<file path="config.mk">
export PLATFORM = ihp-sg13g2
export DESIGN_NAME = melody_sequencer
export DESIGN_NICKNAME = d
export VERILOG_FILES = /design/src/rtl/melody_sequencer.sv
export SDC_FILE = /design/constraint.sdc
export NUM_CORES = 1
export LEC_CHECK = 0
export BUFFER_PORTS_ARGS = -buffer_cell sg13g2_buf_2
export CAP_MARGIN = 20
export CORE_MARGIN = 25
export CORE_UTILIZATION = 55
export CTS_CLUSTER_DIAMETER = 120
export DETAILED_ROUTE_END_ITERATION = 16
export GPL_ROUTABILITY_DRIVEN = 0
export HOLD_SLACK_MARGIN = 0.06
export PLACE_DENSITY = 0.75
export SYNTH_ARGS = -nofsm -noshare
export SYNTH_HDL_FRONTEND = slang
export SYNTH_SLANG_ARGS = --single-unit
</file>
<file path="constraint.sdc">
create_clock -name clk -period 3.6 [get_ports clk]
set_clock_uncertainty 0.05 [all_clocks]
set_input_delay 0.36 -clock clk [delete_from_list [all_inputs] [get_ports clk]]
set_output_delay 0.36 -clock clk [all_outputs]
set_load 0.02 [all_outputs]
</file>
<file path="src/rtl/melody_sequencer.sv">
// rtl/melody_sequencer.sv - eight-entry melody player with tempo select, articulation gaps and looping
// Drives note frequency and mute to the downstream audio divider; start/stop pulses come from the game FSM.
module melody_sequencer #(
  parameter int BEAT_CYCLES = 25000000,
  parameter int GAP_CYCLES  = 2000000
) (
  input  logic        clk,
  input  logic        rst_n,
  input  logic        start,
  input  logic        stop,
  input  logic        loop_en,
  input  logic [1:0]  tempo_sel,
  output logic [10:0] out_frequency,
  output logic        mute,
  output logic        playing,
  output logic [2:0]  note_idx,
  output logic        song_done
);

  // Counter is wide enough for the longest (four-beat) note at the slowest tempo, or the gap.
  localparam int               MAX_LEN   = (4 * BEAT_CYCLES > GAP_CYCLES) ? 4 * BEAT_CYCLES : GAP_CYCLES;
  localparam int               CNT_W     = $clog2(MAX_LEN + 1);
  localparam logic [CNT_W-1:0] BEAT_FULL = CNT_W'(BEAT_CYCLES);
  localparam logic [CNT_W-1:0] GAP_LAST  = CNT_W'(GAP_CYCLES - 1);
  localparam logic [CNT_W-1:0] CNT_ONE   = CNT_W'(1);
  localparam logic [2:0]       REST_IDX  = 3'd4;
  localparam logic [2:0]       LAST_IDX  = 3'd7;

  typedef enum logic [1:0] {IDLE, PLAY, GAP} state_t;

  state_t           state_q;
  logic [CNT_W-1:0] cnt_q;
  logic [1:0]       tempo_q;
  logic [10:0]      freq_q;
  logic             mute_q;
  logic             playing_q;
  logic [2:0]       idx_q;
  logic             done_q;

  logic [CNT_W-1:0] beat_len;
  logic [CNT_W-1:0] note_len;
  logic [2:0]       next_idx;

  function automatic logic [10:0] table_freq(input logic [2:0] idx);
    case (idx)
      3'd0:    return 11'd262;
      3'd1:    return 11'd294;
      3'd2:    return 11'd330;
      3'd3:    return 11'd349;
      3'd5:    return 11'd392;
      3'd6:    return 11'd440;
      3'd7:    return 11'd523;
      default: return 11'd1;
    endcase
  endfunction

  // Note lengths are 1, 2 or 4 beats, so the beat product is a left shift.
  function automatic logic [1:0] table_beat_sh(input logic [2:0] idx);
    case (idx)
      3'd5, 3'd6: return 2'd1;
      3'd7:       return 2'd2;
      default:    return 2'd0;
    endcase
  endfunction

  assign beat_len = BEAT_FULL >> tempo_q;
  assign note_len = beat_len << table_beat_sh(idx_q);
  assign next_idx = idx_q + 3'd1;

  always_ff @(posedge clk or negedge rst_n) begin
    if (!rst_n) begin
      state_q   <= IDLE;
      cnt_q     <= '0;
      tempo_q   <= 2'd0;
      freq_q    <= 11'd1;
      mute_q    <= 1'b1;
      playing_q <= 1'b0;
      idx_q     <= 3'd0;
      done_q    <= 1'b0;
    end else begin
      done_q <= 1'b0;
      if (stop) begin
        state_q   <= IDLE;
        cnt_q     <= '0;
        mute_q    <= 1'b1;
        playing_q <= 1'b0;
        idx_q     <= 3'd0;
      end else begin
        case (state_q)
          IDLE: begin
            if (start) begin
              state_q   <= PLAY;
              tempo_q   <= tempo_sel;
              cnt_q     <= '0;
              idx_q     <= 3'd0;
              playing_q <= 1'b1;
              freq_q    <= table_freq(3'd0);
              mute_q    <= 1'b0;
            end
          end
          PLAY: begin
            if (cnt_q == note_len - CNT_ONE) begin
              state_q <= GAP;
              cnt_q   <= '0;
              mute_q  <= 1'b1;
            end else begin
              cnt_q <= cnt_q + CNT_ONE;
            end
          end
          GAP: begin
            if (cnt_q == GAP_LAST) begin
              cnt_q <= '0;
              // next_idx wraps 7 -> 0, which is exactly the loop restart entry.
              if (idx_q != LAST_IDX || loop_en) begin
                state_q <= PLAY;
                idx_q   <= next_idx;
                if (next_idx != REST_IDX) begin
                  freq_q <= table_freq(next_idx);
                  mute_q <= 1'b0;
                end
              end else begin
                state_q   <= IDLE;
                idx_q     <= 3'd0;
                playing_q <= 1'b0;
                done_q    <= 1'b1;
              end
            end else begin
              cnt_q <= cnt_q + CNT_ONE;
            end
          end
          default: state_q <= IDLE;
        endcase
      end
    end
  end

  assign out_frequency = freq_q;
  assign mute          = mute_q;
  assign playing       = playing_q;
  assign note_idx      = idx_q;
  assign song_done     = done_q;

endmodule

</file>
==> results of run 1 <==
stage by stage:
stage	power, mW	hold WS (ns)	util, %	instances
6_report	1.03	0.255	57.9	441
5_1_grt	1.07	0.244	57.9	441
4_1_cts	1.04	0.255	57.9	441
3_5_place_dp	0.839	0.243	56.6	431
3_3_place_gp	0.837	0.239	56.6	431
2_1_floorplan	0.819	0.242	-	411
state kept, by name, indices dropped and copies added, names as in the netlist:
signal,cells
state_q,2
note_idx,3
cnt_q,27
out_frequency,10
playing,1
tempo_q,2
mute,1
song_done,1
power by group through the flow:
stage               logic, mW  clock network, mW  registers [mW]
floorplan              0.0905                  0           0.729
global placement        0.109                  0           0.728
detailed placement      0.110                  0           0.729
CTS                     0.111              0.210           0.719
global route            0.122              0.229           0.719
finish                  0.112              0.204           0.719
critical path: cells and delay by family (launching register included):
kind	cells	cell delay [ns]
AO/OA/AOI/OAI	2	0.23
buffers and inverters	5	0.90
flip-flops	1	0.23
multiplexers	1	0.13
AND/OR/NAND/NOR	5	0.73
metal layers:
layer | GRT usage (%) | vias up | share of wire, %
Metal2 | 16.8 | 1382 | 53
Metal5 | 0 | - | 0
Metal1 | - | 1501 | -
Metal3 | 9.94 | 68 | 43
Metal4 | 0 | 0 | 3.6
worst max-delay path by stage:
stage                                       start                    end  slack (ns)  depth (start not counted)
final                     note_idx[0]$_DFFE_PN0P_  cnt_q[25]$_DFFE_PN0P_        1.22                         13
after global routing      note_idx[0]$_DFFE_PN0P_  cnt_q[25]$_DFFE_PN0P_        1.04                         13
after CTS                 note_idx[0]$_DFFE_PN0P_  cnt_q[25]$_DFFE_PN0P_        1.27                         13
after detailed placement  note_idx[0]$_DFFE_PN0P_  cnt_q[17]$_DFFE_PN0P_        1.29                         13
after global placement    note_idx[0]$_DFFE_PN0P_  cnt_q[23]$_DFFE_PN0P_        1.39                         13
after floorplan                             start  cnt_q[26]$_DFFE_PN0P_        1.86                         10
kinds of logic after synthesis:
| family | Yosys count | synth area share [%] |
|---|---|---|
| AND/OR/NAND/NOR | 199 | 30.2 |
| buffers and inverters | 61 | 10.4 |
| AO/OA/AOI/OAI | 60 | 10.1 |
| flip-flops | 47 | 38.0 |
| XOR/XNOR | 29 | 6.95 |
| multiplexers | 14 | 4.19 |
| other | 1 | 0.120 |
final cells by class:
type                       instances  share of cell area [%]
clock buffer                       9                    2.12
tie                                1                   0.118
inverter                          23                    2.06
timing repair buffer              58                    7.49
multi-input combinational        302                    50.7
clock inverter                     1                  0.0885
sequential                        47                    37.4
layout by cell type (no fill, tap or decap), types with 6 or more instances in the layout:
master / count
buf_2: 22
xor2_1: 10
nand2b_1: 9
a21oi_1: 17
nand3_1: 18
o21ai_1: 24
buf_4: 9
nor2_1: 35
nor2b_1: 11
nor3_1: 39
mux2_1: 14
a22oi_1: 8
xnor2_1: 19
dfrbpq_1: 47
nand2_1: 31
inv_1: 23
and2_1: 12
nand4_1: 10
buf_1: 36
nor4_1: 9
a221oi_1: 6
==> run metrics, run 1 <==
hold depth=2; endpoints failing hold=0; max-fanout violation count=0; num rows=27; max-capacitance violation count=0; post-CTS setup repair buffer count=0; fmax=420 MHz; core area=0.0106 mm2; clock-pin slew on the worst setup and hold paths=0.04 ns; Routed WL=10,800 um; Clock Latency Late Sink=0.23 ns; Int Pwr=0.854 mW; post-route clock period utilization=66.2%; synthesis-stage register bit count=47; Hold WC Path Type=reg -> reg; FF-to-FF setup slack=1.22 ns; placed cell area=0.00601 mm2; full die area=0.0240 mm2; Initial DRC Count=220; via-per-instance ratio=6.69; Logic pwr share=10.8%; ratio of cells with drive above 1 in the final layout=8.84%; Setup violations, final=0; Initial Util=57.0%; PnR worst setup slack=1.22 ns; First-pass DRT Iterations=4; Req. time, crit path=3.66 ns; Peak VDD IR=1710 uV; Syn-to-layout area delta=1.53%; post-synth cell types=36; gr ovfl total=0; worst setup path class=reg -> reg; PD cells=168 mW/mm2; io pins=24; clock network power share=19.7%; IO buf count=22; Synth area leaders=dfrbpq_1, nor3_1, xnor2_1; Final Cell Area=0.00615 mm2; # Taps=0; Slew Limit Fails=0; CTS tree=done; Lkg Pwr=296 nW; DR WL/cell=24.6 um; worst reg2reg path depth=13; first-pass GRT wire length=18,000 um; HPWL after DPL=8590 um; post-layout min period=2.38 ns; Clock Sink Count=47; Netlist Area Pre-Place=0.00606 mm2; sequential share of power=69.5%; vias in the first global route=2,962; Die X=155 um; Most used DFF post-synth=dfrbpq_1; Crit path largest cell delay=0.28 ns; hold buffers post-CTS=0; DRT antenna net count=0; Die Ht=155 um; H-tree depth=3; sequential cell area fraction in the yosys report=38.0%; CP endpoint kind=flip-flop; area share of the largest cell type after synthesis=38.0%; gr usage total=6.48%; Slew HR=86.2%; via count=2,951; RSZ-0062 raised after global routing=false; critical path peak fanout=8; Hold Startpoint=out_frequency[6]$_DFFE_PN0P_; n_diodes=0; Hold Path Sink=out_frequency[6]$_DFFE_PN0P_; end of the worst register-to-register path=cnt_q[25]$_DFFE_PN0P_; Psw=0.181 mW; crit path launch type=flip-flop; Num CTS Buffers=9; Setup TNS Final=0 ns; worst-path cell chain=buf_1 -> buf_1 -> buf_1 -> nor2b_1 -> a21oi_1 -> o21ai_1 -> mux2_1 -> nand4_1 -> or4_1 -> nor2_2 -> buf_1 -> buf_1 -> nor3_1; routed wl Metal3=4680 um; multi-input logic area=0.00312 mm2; Syn Area/Cell=14.7 um2; initial antenna violation count=0; Post-synth top cells=dfrbpq_1, nor3_1, nor2_1; area leader, netlist=dfrbpq_1; Worst-Margin Slew=0.346 ns; CP most frequent cell=buf_1; largest net degree at the start of global routing=9; DR WL Metal4=389 um; pre-CTS setup slack=1.29 ns; reg2reg start=note_idx[0]$_DFFE_PN0P_; root buf cell=buf_4; top-count cell post-synth=dfrbpq_1; outcome=finished, final reports clean; nets=449; Sw Ratio=17.5%; DRC viols=0; Reg area=0.00230 mm2; number of gates resized after CTS=0; number of fill cells in the layout=614; CP arrival=2.44 ns; clock tree buffer depth=2; syn_nets=418; warnings from Yosys=1; Metal2 wire length=5770 um; Cells after Synth=411; slowest cell on the critical path=or4_1
(Power assumes the default switching activity.)
==> run 2, diff against run 1 <==
==> constraint.sdc (replaced) <==
create_clock -name clk -period 2.4 [get_ports clk]
set_clock_uncertainty 0.05 [all_clocks]
set_input_delay 0.24 -clock clk [delete_from_list [all_inputs] [get_ports clk]]
set_output_delay 0.24 -clock clk [all_outputs]
set_load 0.02 [all_outputs]
==> run 2 against run 1 <==
Net effect:
- first-iteration DRC count shrank 25%
- setup slack got worse by 0.87 ns
- cell count grew 1.4%
- routed wire length rose by 3.8%
- combinational power is 49% higher
- global-route usage grew 0.10 points
- critical path type unchanged
- critical endpoint is now cnt_q[4]$_DFFE_PN0P_
- highest routed layer is now Metal5
==> run metrics, run 2 (synthesized netlist as in run 1, its figures left out) <==
first-pass GRT wire length=18,200 um (was 18,000 um); H-tree depth=3 (unchanged); number of gates resized after CTS=0 (unchanged); post-CTS setup repair buffer count=0 (unchanged); gr ovfl total=0 (unchanged); sequential share of power=69.1% (was 69.5%); initial antenna violation count=0 (unchanged); CTS tree=done (unchanged); post-route insts no fill=447 (was 441); root buf cell=buf_4 (unchanged); Sw Ratio=18.0% (was 17.5%); largest net degree at the start of global routing=9 (unchanged); crit path launch type=flip-flop (unchanged); endpoints failing hold=0 (unchanged); full die area=0.0240 mm2 (unchanged); core area=0.0106 mm2 (unchanged); Die X=155 um (unchanged); via count=2,978 (was 2,951); HPWL after DPL=8840 um (was 8590 um); ratio of cells with drive above 1 in the final layout=8.95% (was 8.84%); Logic pwr share=10.7% (was 10.8%); Psw=0.282 mW (was 0.181 mW); via-per-instance ratio=6.66 (was 6.69); Die Ht=155 um (unchanged); First-pass DRT Iterations=4 (unchanged); Clock Latency Late Sink=0.24 ns (was 0.23 ns); Placed Instances=437 (was 431); DRT antenna net count=0 (unchanged); Clock Sink Count=47 (unchanged); post-route clock period utilization=85.5% (was 66.2%); RSZ-0062 raised after global routing=false (unchanged); clock network power share=20.2% (was 19.7%); clock-pin slew on the worst setup and hold paths=0.05 ns (was 0.04 ns); hold buffers post-CTS=0 (unchanged); PD cells=252 mW/mm2 (was 168 mW/mm2); post-layout min period=2.05 ns (was 2.38 ns); clock tree buffer depth=2 (unchanged); critical path peak fanout=8 (unchanged); max-fanout violation count=0 (unchanged); Slew HR=88.4% (was 86.2%); Peak VDD IR=3350 uV (was 1710 uV); CP arrival=2.11 ns (was 2.44 ns); DR WL/cell=25.2 um (was 24.6 um); DRC viols=0 (unchanged); vias in the first global route=2,872 (was 2,962); Syn-to-layout area delta=2.28% (was 1.53%); Lkg Pwr=297 nW (was 296 nW); worst setup path class=reg -> reg (unchanged); commonest non-fill, non-tap cell in the layout=dfrbpq_1 (unchanged); IO buf count=22 (unchanged); gr usage total=6.59% (was 6.48%); Top reg by flops=cnt_q (unchanged); n_diodes=0 (unchanged); number of flip-flops in the largest register=27 (unchanged); fmax=488 MHz (was 420 MHz); commonest non-fill, non-tap cells in the layout=dfrbpq_1, buf_1, nor3_1 (was dfrbpq_1, nor3_1, buf_1); Setup violations, final=0 (unchanged); num rows=27 (unchanged); Initial DRC Count=165 (was 220); CP endpoint kind=flip-flop (unchanged); Num CTS Buffers=9 (unchanged); Initial Util=57.0% (unchanged); io pins=24 (unchanged); Worst-Margin Slew=0.290 ns (was 0.346 ns); Req. time, crit path=2.46 ns (was 3.66 ns); # Taps=0 (unchanged); max-capacitance violation count=0 (unchanged); Hold WC Path Type=in -> reg (was reg -> reg); Setup TNS Final=0 ns (unchanged); Int Pwr=1.28 mW (was 0.854 mW); nets=455 (was 449); Routed WL=11,300 um (was 10,800 um); Slew Limit Fails=0 (unchanged); outcome=finished, final reports clean (unchanged)
## run 2: cell types whose count changed in the layout (fill, tap and decap cells not counted), sizes merged
cell and delta:
buf +6
## run 2: per-layer routing
metal   GRT usage (%)  wire length [um]  up-vias
Metal1              -                 -     1519
Metal2           17.5              5880     1349
Metal3           9.73              4750      108
Metal4              0               606        2
Metal5              0                15        -
## run 2: path summary, 6_finish.rpt
kind,from,end,slack (ns),cells after the start
min,stop,cnt_q[0]$_DFFE_PN0P_,0.14,2
min in group asynchronous,rst_n,out_frequency[1]$_DFFE_PN0P_,0.15,1
min reg2reg,out_frequency[6]$_DFFE_PN0P_,out_frequency[6]$_DFFE_PN0P_,0.26,2
max reg2reg,note_idx[0]$_DFFE_PN0P_,cnt_q[4]$_DFFE_PN0P_,0.35,10
max,note_idx[0]$_DFFE_PN0P_,cnt_q[4]$_DFFE_PN0P_,0.35,10
max in group asynchronous,rst_n,cnt_q[23]$_DFFE_PN0P_,1.50,4
## run 2: power by group through the flow
stage | Combinational, mW | Clock [mW] | Sequential (mW)
global route | 0.182 | 0.352 | 1.08
detailed placement | 0.164 | 0 | 1.10
floorplan | 0.136 | 0 | 1.09
CTS | 0.165 | 0.321 | 1.08
finish | 0.167 | 0.316 | 1.08
global placement | 0.163 | 0 | 1.09
## run 2: critical path, stage by stage, from the launching register on
cell and delay (ns):
dfrbpq_1 0.22, buf_1 0.14, buf_1 0.17, o21ai_1 0.18
a221oi_1 0.25, mux2_1 0.15, nand3_1 0.08, or4_1 0.23
nor2_2 0.18, buf_1 0.20, nor3_1 0.08
## run 2: layout make-up
type / instances / area, um2
Timing Repair Buffer: 64 / 506
Fill cell: 598 / 4430
Clock buffer: 9 / 131
Sequential cell: 47 / 2300
Inverter: 23 / 127
Multi-Input combinational cell: 302 / 3120
Clock inverter: 1 / 5.44
Tie cell: 1 / 7.26
## run 2: metrics by stage
step                      hold WS [ns]  power [mW]  setup WS [ns]  util, %  cell area [um2]
after floorplan                  0.242        1.23          0.768        -             6060
after global placement           0.239        1.26          0.438     57.0             6060
after detailed placement         0.246        1.26          0.377     57.0             6060
after CTS                        0.134        1.57          0.346     58.3             6200
after global routing             0.116        1.61          0.156     58.3             6200
final                            0.142        1.56          0.349     58.3             6200
==> run 3, diff against run 2 <==
--- a/config.mk
+++ b/config.mk
@@ -14,6 +14,7 @@
 export GPL_ROUTABILITY_DRIVEN = 0
 export HOLD_SLACK_MARGIN = 0.06
 export PLACE_DENSITY = 0.75
+export RECOVER_POWER = 100
 export SYNTH_ARGS = -nofsm -noshare
 export SYNTH_HDL_FRONTEND = slang
 export SYNTH_SLANG_ARGS = --single-unit
==> run 3 against run 2 <==
Net effect:
- global-route usage did not move
- utilization is 0.41 points lower
- sequential share of layout area increased by 0.26 points
- combinational power is essentially flat
- cell area is 0.70% lower
==> run metrics, run 3 (synthesized netlist as in run 1, its figures left out) <==
clock-pin slew on the worst setup and hold paths=0.05 ns (about the same); initial antenna violation count=0 (unchanged); Clock Sink Count=47 (unchanged); gr usage total=6.59% (unchanged); Hold WC Path Type=in -> reg (unchanged); IO buf count=22 (unchanged); CTS tree=done (unchanged); Req. time, crit path=2.47 ns (was 2.46 ns); via-per-instance ratio=6.65 (was 6.66); Clock Latency Late Sink=0.24 ns (about the same); full die area=0.0240 mm2 (unchanged); io pins=24 (unchanged); max-fanout violation count=0 (unchanged); First-pass DRT Iterations=4 (unchanged); crit path launch type=flip-flop (unchanged); largest net degree at the start of global routing=9 (unchanged); Setup violations, final=0 (unchanged); worst setup path class=reg -> reg (unchanged); post-CTS setup repair buffer count=0 (unchanged); nets=455 (unchanged); post-route insts no fill=447 (unchanged); # Taps=0 (unchanged); Die X=155 um (unchanged); fmax=471 MHz (was 488 MHz); hold buffers post-CTS=0 (unchanged); ratio of cells with drive above 1 in the final layout=4.70% (was 8.95%); post-route clock period utilization=88.5% (was 85.5%); first-pass GRT wire length=18,200 um (unchanged); Die Ht=155 um (unchanged); max-capacitance violation count=0 (unchanged); RSZ-0062 raised after global routing=false (unchanged); HPWL after DPL=8840 um (unchanged); DRC viols=0 (unchanged); Initial DRC Count=174 (was 165); Routed WL=11,300 um (about the same); Num CTS Buffers=9 (unchanged); gr ovfl total=0 (unchanged); Peak VDD IR=3390 uV (was 3350 uV); number of flip-flops in the largest register=27 (unchanged); Slew Limit Fails=0 (unchanged); Initial Util=57.0% (unchanged); Final Cell Area=0.00615 mm2 (was 0.00620 mm2); Slew HR=83.3% (was 88.4%); clock tree buffer depth=2 (unchanged); num rows=27 (unchanged); critical path peak fanout=7 (was 8); commonest non-fill, non-tap cells in the layout=buf_1, dfrbpq_1, nor3_1 (was dfrbpq_1, buf_1, nor3_1); Worst-Margin Slew=0.420 ns (was 0.290 ns); commonest non-fill, non-tap cell in the layout=buf_1 (was dfrbpq_1); vias in the first global route=2,872 (unchanged); H-tree depth=3 (unchanged); CP arrival=2.19 ns (was 2.11 ns); hold slack=0.135 ns (was 0.142 ns); outcome=finished, final reports clean (unchanged); CP endpoint kind=flip-flop (unchanged); DRT antenna net count=0 (unchanged); Setup TNS Final=0 ns (unchanged); Lkg Pwr=297 nW (about the same); root buf cell=buf_4 (unchanged); placed cell area=0.00606 mm2 (unchanged); core area=0.0106 mm2 (unchanged); number of gates resized after CTS=0 (unchanged); via count=2,974 (was 2,978); Top reg by flops=cnt_q (unchanged); Placed Instances=437 (unchanged); endpoints failing hold=0 (unchanged); DR WL/cell=25.3 um (was 25.2 um); Syn-to-layout area delta=1.56% (was 2.28%); n_diodes=0 (unchanged); PD cells=254 mW/mm2 (was 252 mW/mm2); post-layout min period=2.12 ns (was 2.05 ns)
[run 3: cell types whose count changed in the layout (fill, tap and decap cells not counted)]
cell / delta
buf_1: +18
buf_2: -18
nor4_1: +1
nor4_2: -1
[run 3: cell type report]
| cell class | instances | area (um2) |
|---|---|---|
| clock buffers | 9 | 131 |
| fillers | 606 | 4480 |
| multi-input cells | 302 | 3110 |
| repair buffers | 64 | 474 |
| tie cells | 1 | 7.26 |
| flip-flops and latches | 47 | 2300 |
| inverters | 23 | 127 |
| clock inverters | 1 | 5.44 |
[run 3: per-layer routing]
layer	wire length, um	GRT usage, %	vias up	part of all wire [%]
Metal1	-	-	1518	-
Metal2	6030	17.5	1356	53
Metal3	4780	9.73	96	42
Metal4	441	0	4	3.9
Metal5	37	0	-	0.33
[run 3: through the flow]
step | worst slack (ns) | total power, mW | util [%]
finish | 0.275 | 1.57 | 57.9
global route | 0.129 | 1.61 | 57.9
CTS | 0.346 | 1.57 | 58.3
detailed placement | 0.377 | 1.26 | 57.0
global placement | 0.438 | 1.26 | 57.0
floorplan | 0.768 | 1.23 | -
[run 3: power by group]
group,total (mW),internal [mW],switching (mW)
clock,0.320,0.139,0.181
combinational,0.165,0.0684,0.0964
sequential,1.08,1.07,0.00876
[run 3: critical path, cell delays in order (launching register included)]
cell	delay [ns]
dfrbpq_1	0.28
and2_1	0.14
nand4_1	0.18
nor4_2	0.20
nand4_1	0.31
nor4_1	0.40
nand4_1	0.22
xor2_1	0.15
nor3_2	0.07
[run 3: path summary, 6_finish.rpt]
| path | startpoint | slack [ns] | cells after the start | endpoint |
|---|---|---|---|---|
| max | cnt_q[12]$_DFFE_PN0P_ | 0.28 | 8 | cnt_q[26]$_DFFE_PN0P_ |
| min | stop | 0.14 | 2 | playing$_DFFE_PN0P_ |
| max reg2reg | cnt_q[12]$_DFFE_PN0P_ | 0.28 | 8 | cnt_q[26]$_DFFE_PN0P_ |
| min reg2reg | out_frequency[4]$_DFFE_PN0P_ | 0.26 | 2 | out_frequency[4]$_DFFE_PN0P_ |
| max in group asynchronous | rst_n | 1.38 | 4 | cnt_q[16]$_DFFE_PN0P_ |
| min in group asynchronous | rst_n | 0.19 | 1 | out_frequency[1]$_DFFE_PN0P_ |
